$ cat config.mk
export PLATFORM = ihp-sg13g2
export DESIGN_NAME = cell_reveal_engine
export DESIGN_NICKNAME = d
export VERILOG_FILES = /design/src/rtl/minas_pkg.sv /design/src/rtl/reveal_queue.sv /design/src/rtl/cell_reveal_engine.sv
export SDC_FILE = /design/constraint.sdc
export NUM_CORES = 1
export LEC_CHECK = 0
export ABC_CLOCK_PERIOD_IN_PS = 6600
export BUFFER_PORTS_ARGS = -buffer_cell sg13g2_buf_4
export CORE_MARGIN = 20
export CORE_UTILIZATION = 40
export CTS_CLUSTER_DIAMETER = 40
export DETAILED_ROUTE_END_ITERATION = 7
export HOLD_SLACK_MARGIN = 0.03
export REMOVE_ABC_BUFFERS = 1
export SETUP_SLACK_MARGIN = 0.4
export SYNTH_ARGS = -nofsm -noshare
export SYNTH_HDL_FRONTEND = slang
export SYNTH_HIERARCHICAL = 1
export SYNTH_SLANG_ARGS = --single-unit
$ cat constraint.sdc
create_clock -name clk -period 6.6 [get_ports clk]
set_input_delay 0.33 -clock clk [delete_from_list [all_inputs] [get_ports clk]]
set_output_delay 0.33 -clock clk [all_outputs]
set_load 0.01 [all_outputs]
$ cat src/rtl/minas_pkg.sv
// Shared board geometry, FSM state encoding and neighbour offsets for the
// Minesweeper player-side logic.
package minas_pkg;

  localparam int ROWS  = 8;
  localparam int COLS  = 8;
  localparam int CELLS = ROWS * COLS;

  typedef enum logic [2:0] {
    IDLE = 3'd0,
    POP  = 3'd1,
    SCAN = 3'd2,
    LOST = 3'd3,
    WON  = 3'd4
  } state_t;

  // Direction order: NW, N, NE, W, E, SW, S, SE
  typedef logic [2:0] dir_t;

  localparam int DROW [8] = '{-1, -1, -1,  0, 0,  1, 1, 1};
  localparam int DCOL [8] = '{-1,  0,  1, -1, 1, -1, 0, 1};

  function automatic int idx(input int row, input int col, input int ncols = COLS);
    return row * ncols + col;
  endfunction

endpackage

$ cat src/rtl/reveal_queue.sv
// Flood-fill work queue: a FIFO of cell indices whose pointers never wrap,
// because each cell is pushed at most once per game.
module reveal_queue #(
  parameter int DEPTH = 64,
  parameter int IW    = $clog2(DEPTH)
) (
  input  logic          clk,
  input  logic          reset,
  input  logic          push,
  input  logic [IW-1:0] push_idx,
  input  logic          pop,
  output logic [IW-1:0] head,
  output logic          empty
);

  logic [IW-1:0] mem [DEPTH];
  logic [IW:0]   wr_ptr;
  logic [IW:0]   rd_ptr;

  always_ff @(posedge clk) begin
    if (reset) begin
      wr_ptr <= '0;
      rd_ptr <= '0;
    end else begin
      if (push) wr_ptr <= wr_ptr + (IW+1)'(1);
      if (pop)  rd_ptr <= rd_ptr + (IW+1)'(1);
    end
  end

  // NOTE: storage is deliberately not reset; the pointers alone decide which
  // entries are meaningful, so clearing the array would only cost flops.
  always_ff @(posedge clk) begin
    if (push) mem[wr_ptr[IW-1:0]] <= push_idx;
  end

  assign head  = mem[rd_ptr[IW-1:0]];
  assign empty = (rd_ptr == wr_ptr);

endmodule

$ cat src/rtl/cell_reveal_engine.sv
// Player request engine: flag/reveal single cells, BFS flood-fill from
// zero-adjacency cells, and sticky win/loss detection.
module cell_reveal_engine #(
  parameter  int ROWS  = minas_pkg::ROWS,
  parameter  int COLS  = minas_pkg::COLS,
  localparam int CELLS = ROWS * COLS,
  localparam int IW    = $clog2(CELLS)
) (
  input  logic               clk,
  input  logic               reset,
  input  logic [CELLS-1:0]   bomb_map,
  input  logic [4*CELLS-1:0] adj_count,
  input  logic [IW:0]        num_bombs,
  input  logic               req_valid,
  output logic               req_ready,
  input  logic               req_flag,
  input  logic [2:0]         req_row,
  input  logic [2:0]         req_col,
  output logic [CELLS-1:0]   revealed,
  output logic [CELLS-1:0]   flagged,
  output logic               busy,
  output logic               hit_bomb,
  output logic               win,
  output logic [IW:0]        revealed_cnt
);

  import minas_pkg::*;

  localparam logic [IW:0] CELLS_W = (IW+1)'(CELLS);

  state_t           state;
  dir_t             dir;
  logic [IW-1:0]    centre;
  logic [CELLS-1:0] queued;

  logic [IW:0]   safe_cells;
  logic [IW:0]   cnt_next;
  logic          req_fire;
  logic [IW-1:0] req_idx;
  logic          req_zero;
  int            c_row, c_col, n_row, n_col;
  logic          nb_in;
  logic [IW-1:0] nb_idx;
  logic          nb_valid;
  logic          nb_zero;
  logic          q_push, q_pop, q_empty;
  logic [IW-1:0] q_push_idx, q_head;

  assign safe_cells = CELLS_W - num_bombs;
  assign cnt_next   = revealed_cnt + (IW+1)'(1);

  // NOTE: every signal in this block is given a value before any branch so
  // that no path leaves one unassigned and a latch is never inferred.
  always_comb begin
    req_fire = (state == IDLE) && req_valid &&
               (int'(req_row) < ROWS) && (int'(req_col) < COLS);
    req_idx  = IW'(idx(int'(req_row), int'(req_col), COLS));
    req_zero = (adj_count[{req_idx, 2'b00} +: 4] == 4'd0);

    c_row    = int'(centre) / COLS;
    c_col    = int'(centre) % COLS;
    n_row    = c_row + DROW[dir];
    n_col    = c_col + DCOL[dir];
    nb_in    = (n_row >= 0) && (n_row < ROWS) && (n_col >= 0) && (n_col < COLS);
    nb_idx   = nb_in ? IW'(idx(n_row, n_col, COLS)) : '0;
    nb_valid = (state == SCAN) && nb_in && !revealed[nb_idx] &&
               !flagged[nb_idx] && !bomb_map[nb_idx];
    nb_zero  = (adj_count[{nb_idx, 2'b00} +: 4] == 4'd0);

    q_push     = 1'b0;
    q_push_idx = req_idx;
    if (req_fire && !req_flag && !revealed[req_idx] && !flagged[req_idx] &&
        !bomb_map[req_idx] && req_zero) begin
      q_push = 1'b1;
    end
    if (nb_valid && nb_zero && !queued[nb_idx]) begin
      q_push     = 1'b1;
      q_push_idx = nb_idx;
    end
    q_pop = (state == POP) && !q_empty;
  end

  reveal_queue #(.DEPTH(CELLS), .IW(IW)) u_queue (
    .clk      (clk),
    .reset    (reset),
    .push     (q_push),
    .push_idx (q_push_idx),
    .pop      (q_pop),
    .head     (q_head),
    .empty    (q_empty)
  );

  always_ff @(posedge clk) begin
    if (reset) begin
      state        <= IDLE;
      dir          <= '0;
      centre       <= '0;
      queued       <= '0;
      revealed     <= '0;
      flagged      <= '0;
      revealed_cnt <= '0;
    end else begin
      if (q_push) queued[q_push_idx] <= 1'b1;
      case (state)
        IDLE: begin
          if (req_fire) begin
            if (req_flag) begin
              if (!revealed[req_idx]) flagged[req_idx] <= !flagged[req_idx];
            end else if (!revealed[req_idx] && !flagged[req_idx]) begin
              revealed[req_idx] <= 1'b1;
              if (bomb_map[req_idx]) begin
                state <= LOST;
              end else begin
                revealed_cnt <= cnt_next;
                if (req_zero)                      state <= POP;
                else if (cnt_next == safe_cells)   state <= WON;
              end
            end
          end
        end
        POP: begin
          if (q_empty) begin
            state <= (revealed_cnt == safe_cells) ? WON : IDLE;
          end else begin
            centre <= q_head;
            dir    <= '0;
            state  <= SCAN;
          end
        end
        SCAN: begin
          if (nb_valid) begin
            revealed[nb_idx] <= 1'b1;
            revealed_cnt     <= cnt_next;
          end
          dir <= dir + 3'd1;
          if (dir == 3'd7) state <= POP;
        end
        default: ;  // LOST and WON hold everything until reset
      endcase
    end
  end

  // Out-of-bounds directions must never produce a board index.
  always_ff @(posedge clk) begin
    if (!reset && state == SCAN && nb_in) begin
      assert (idx(n_row, n_col, COLS) < CELLS);
    end
  end

  assign req_ready = (state == IDLE);
  assign busy      = (state == POP) || (state == SCAN);
  assign hit_bomb  = (state == LOST);
  assign win       = (state == WON);

endmodule

==> flow_summary_export.csv <==
group,metric,value,unit
status,outcome,"finished, violations left",
status,violations,"max-fanout violations",
synthesis,syn_area_per_cell,18.5,um2
synthesis,synth_top_area_cell,"dfrbpq_1",
synthesis,synth_top_cell_area_share,42.7,%
global_routing,antenna_found_initial,0,
final_layout,drive_above_1_share,14.5,%
sta,drv_fanout,1,
pwr,p_leak,6040,nW
pwr,intPower,0.00980,W
synthesis,synthTopCellsByCount,"622 x mux2_1, 615 x dfrbpq_1, 280 x nor2_1",
synthesis,synth.most_common_cell,"mux2_1",
placed_design,hpwl,174000,um
final_layout,final_area,88200,um2
detailed_routing,wire_per_inst,43.2,um
synthesis,yosysUniqueCellTypes,36,
worst_setup_path,critPathKind,"reg2reg",
global_routing,grt_pass1_wl,302000,um
sta,hold_viol,0,
sta,fin_crit_sh,82.2,%
global_routing,grt_use_total,12.8,%
final_layout,instances_no_fill,5039,
detailed_routing,drt_iter0_markers,3410,
synthesis,ys_warn_count,4,
synthesis,ys_ff_latch,615,
detailed_routing,vias_per_cell,7.07,
global_routing,grt_max_degree,17,
die,initial_core_util,40.5,%
cts,holdBufCountCts,0,
pwr,swShare,18.0,%
detailed_routing,post-route-drc-count,0,
pwr,power.share.clock,49.6,%
final_layout,fin_util,50.6,%
detailed_routing,first_pass_iters,5,
synthesis,synth_cells,3812,
cts,cts_max_level,5,
die,row_count,110,
final_layout,fillers,9514,
sta,worstMarginPinSlew,1140,ps
pwr,p_sw,0.00215,W
pwr,combPwrFrac,7.5,%
worst_setup_path,max_stage_delay,690,ps
die,io_pins,476,
die,die_height,460,um
worst_setup_path,required,6860,ps
detailed_routing,wl,218000,um
placed_design,place_area,79000,um2
sta,timing.fmax,0.184,GHz
pwr,vdd_drop_max,2740,uV
placed_design,dp_slack,1330,ps
synthesis,yosysSeqAreaShare,42.7,%
die,nWellTaps,0,
sta,rsz0062_at_grt,"false",
final_layout,nets,5295,
placed_design,place.gp.congestion,0.600,
detailed_routing,antenna_left,0,
cts,cts_sinks,615,
sta,skew,46.1,ps
cts,path_clk_slew,20,ps
cts,clock_path_buffers,4,
sta,fin_crit,5430,ps
hold_path,min_path_type,"in2reg",
sta,slew_headroom,54.5,%
worst_setup_path,cp_max_fo,8,
pwr,pwr_density_cell,135,nW/um2
placed_design,dpl.cell_count,4783,
sta,setup_ws,1170,ps
worst_setup_path,cp-end-kind,"register",
cts,clock-root-buffer,"buf_16",
cts,cts_tree,"built",
global_routing,grt_pass1_vias,35100,
worst_setup_path,cp.arrival,5690,ps
detailed_routing,via_count,35600,
global_routing,gr-total-overflow,0,
die,core,174000,um2
die,die-area,212000,um2
die,die-width,460,um
cts,cts.repair.resized,0,
placed_design,port_buffers,475,
worst_setup_path,cpMaxStageDelayCell,"nand3_1",
worst_setup_path,path_cells,"buf_1 -> buf_1 -> buf_1 -> nor2b_1 -> a22oi_1 -> nand3_1 -> a221oi_1 -> buf_2 -> and2_1 -> buf_1 -> a221oi_1 -> a21oi_1 -> a221oi_1 -> nand4_1 -> nor3_1 -> and4_1 -> or2_1 -> nor2b_2 -> nand3_1 -> nor2_1 -> mux2_1",
sta,slew_violations,0,
final_layout,antenna_cells,0,
synthesis,synthFlopType,"dfrbpq_1",
synthesis,synthTopCellsByArea,"dfrbpq_1 43%, mux2_1 16%, mux4_1 7.2%, a21oi_1 3.6%, a22oi_1 3.3%",
synthesis,syn-cell-area,70600,um2
sta,setup-violations-final,0,
worst_setup_path,startpoint_type,"register",
job,maxCapViolations,0,
final_layout,area_growth,25.0,%
cts,cts_buffers,173,
sta,fin_tns_setup,0,ps
cts,post-cts-setup-buffer-count,0,
pwr,power_frac_seq,42.8,%
cts,clock_latency,420,ps
worst_setup_path,cpMostUsedCell,"buf_1",
power by group through the flow:
stage          logic (W)  registers (W)  clock network [W]
2_1_floorplan   0.000518        0.00515                  0
3_3_place_gp    0.000870        0.00515                  0
3_5_place_dp    0.000871        0.00515                  0
4_1_cts         0.000876        0.00512            0.00594
5_1_grt         0.000955        0.00512            0.00611
6_report        0.000900        0.00512            0.00593
placed cells by master (no fill, tap or decap):
master | netlist | layout
inv_4 | 0 | 9
nand4_1 | 45 | 45
dfrbpq_1 | 615 | 615
or3_1 | 16 | 16
and2_1 | 44 | 44
o21ai_1 | 239 | 239
tiehi | 2 | 615
buf_2 | 161 | 7
and3_1 | 8 | 8
nand2_1 | 214 | 214
nand2b_1 | 35 | 35
nor2_2 | 6 | 6
buf_1 | 228 | 398
buf_4 | 72 | 476
mux4_1 | 133 | 133
inv_2 | 3 | 23
nor2_1 | 280 | 280
or2_1 | 22 | 22
nor2b_2 | 2 | 2
xor2_1 | 17 | 17
and4_1 | 6 | 6
buf_16 | 12 | 186
nor3_2 | 7 | 7
inv_1 | 25 | 49
mux2_1 | 622 | 622
nor2b_1 | 45 | 45
a22oi_1 | 213 | 213
nor3_1 | 43 | 43
a221oi_1 | 137 | 137
nand3b_1 | 7 | 7
or4_1 | 9 | 9
nand3_1 | 142 | 142
xnor2_1 | 19 | 19
buf_8 | 50 | 17
a21oi_1 | 279 | 279
a21o_1 | 29 | 29
nor4_1 | 25 | 25
per-layer routing:
metal	routed length, um	GRT usage, %	vias to the layer above
Metal5	933	0.0321	-
Metal4	23300	2.32	108
Metal3	94500	20.0	2288
Metal2	98900	30.0	16900
Metal1	-	-	16400
per-stage QoR:
step                hold slack (ps)  total power (W)
global placement                290          0.00602
finish                          114           0.0119
detailed placement              301          0.00602
CTS                            52.9           0.0119
global route                   34.7           0.0122
floorplan                       285          0.00567
cells by family after synthesis:
kind of cell / Yosys count / share of synthesized area (%)
simple gates: 956 / 11.6
compound gates: 897 / 13.3
mux: 755 / 23.2
flops: 615 / 42.7
buf+inv: 551 / 8.56
xor+xnor: 36 / 0.740
other cells: 2 / 0.0206
final timing paths:
| kind | from | to | slack [ps] | depth (start not counted) |
|---|---|---|---|---|
| setup / recovery | dir[2] | u_queue/mem[45][5] | 1170 | 21 |
| hold / removal | reset | revealed[47] | 110 | 2 |
| setup reg to reg | dir[2] | u_queue/mem[45][5] | 1170 | 21 |
| hold reg to reg | centre[2] | centre[2] | 310 | 2 |
final cells by class:
cell class / count / area (um2) / share of cell area, %
flip-flops and latches: 615 / 30100 / 34.1
multi-input cells: 2644 / 34400 / 39.0
clock buffers: 203 / 8840 / 10.0
repair buffers: 881 / 9860 / 11.2
clock inverters: 53 / 374 / 0.424
inverters: 28 / 158 / 0.179
tie cells: 615 / 4460 / 5.06
registers in the layout (all words and copies together), names as in the netlist, named ones only:
register	flops
revealed	64
u_queue/rd_ptr	7
u_queue/wr_ptr	7
u_queue/mem	384
state	3
revealed_cnt	7
flagged	64
centre	6
dir	3
queued	64
critical path: cells and delay by family, from the launching register on:
family	cells	cell delay [ps]
AOI/OAI and AO/OA	5	1050
buffers and inverters	5	1030
DFF	1	170
muxes	1	250
and+or+nand+nor	10	2770
Note: power is estimated with default switching activity, not from simulation.
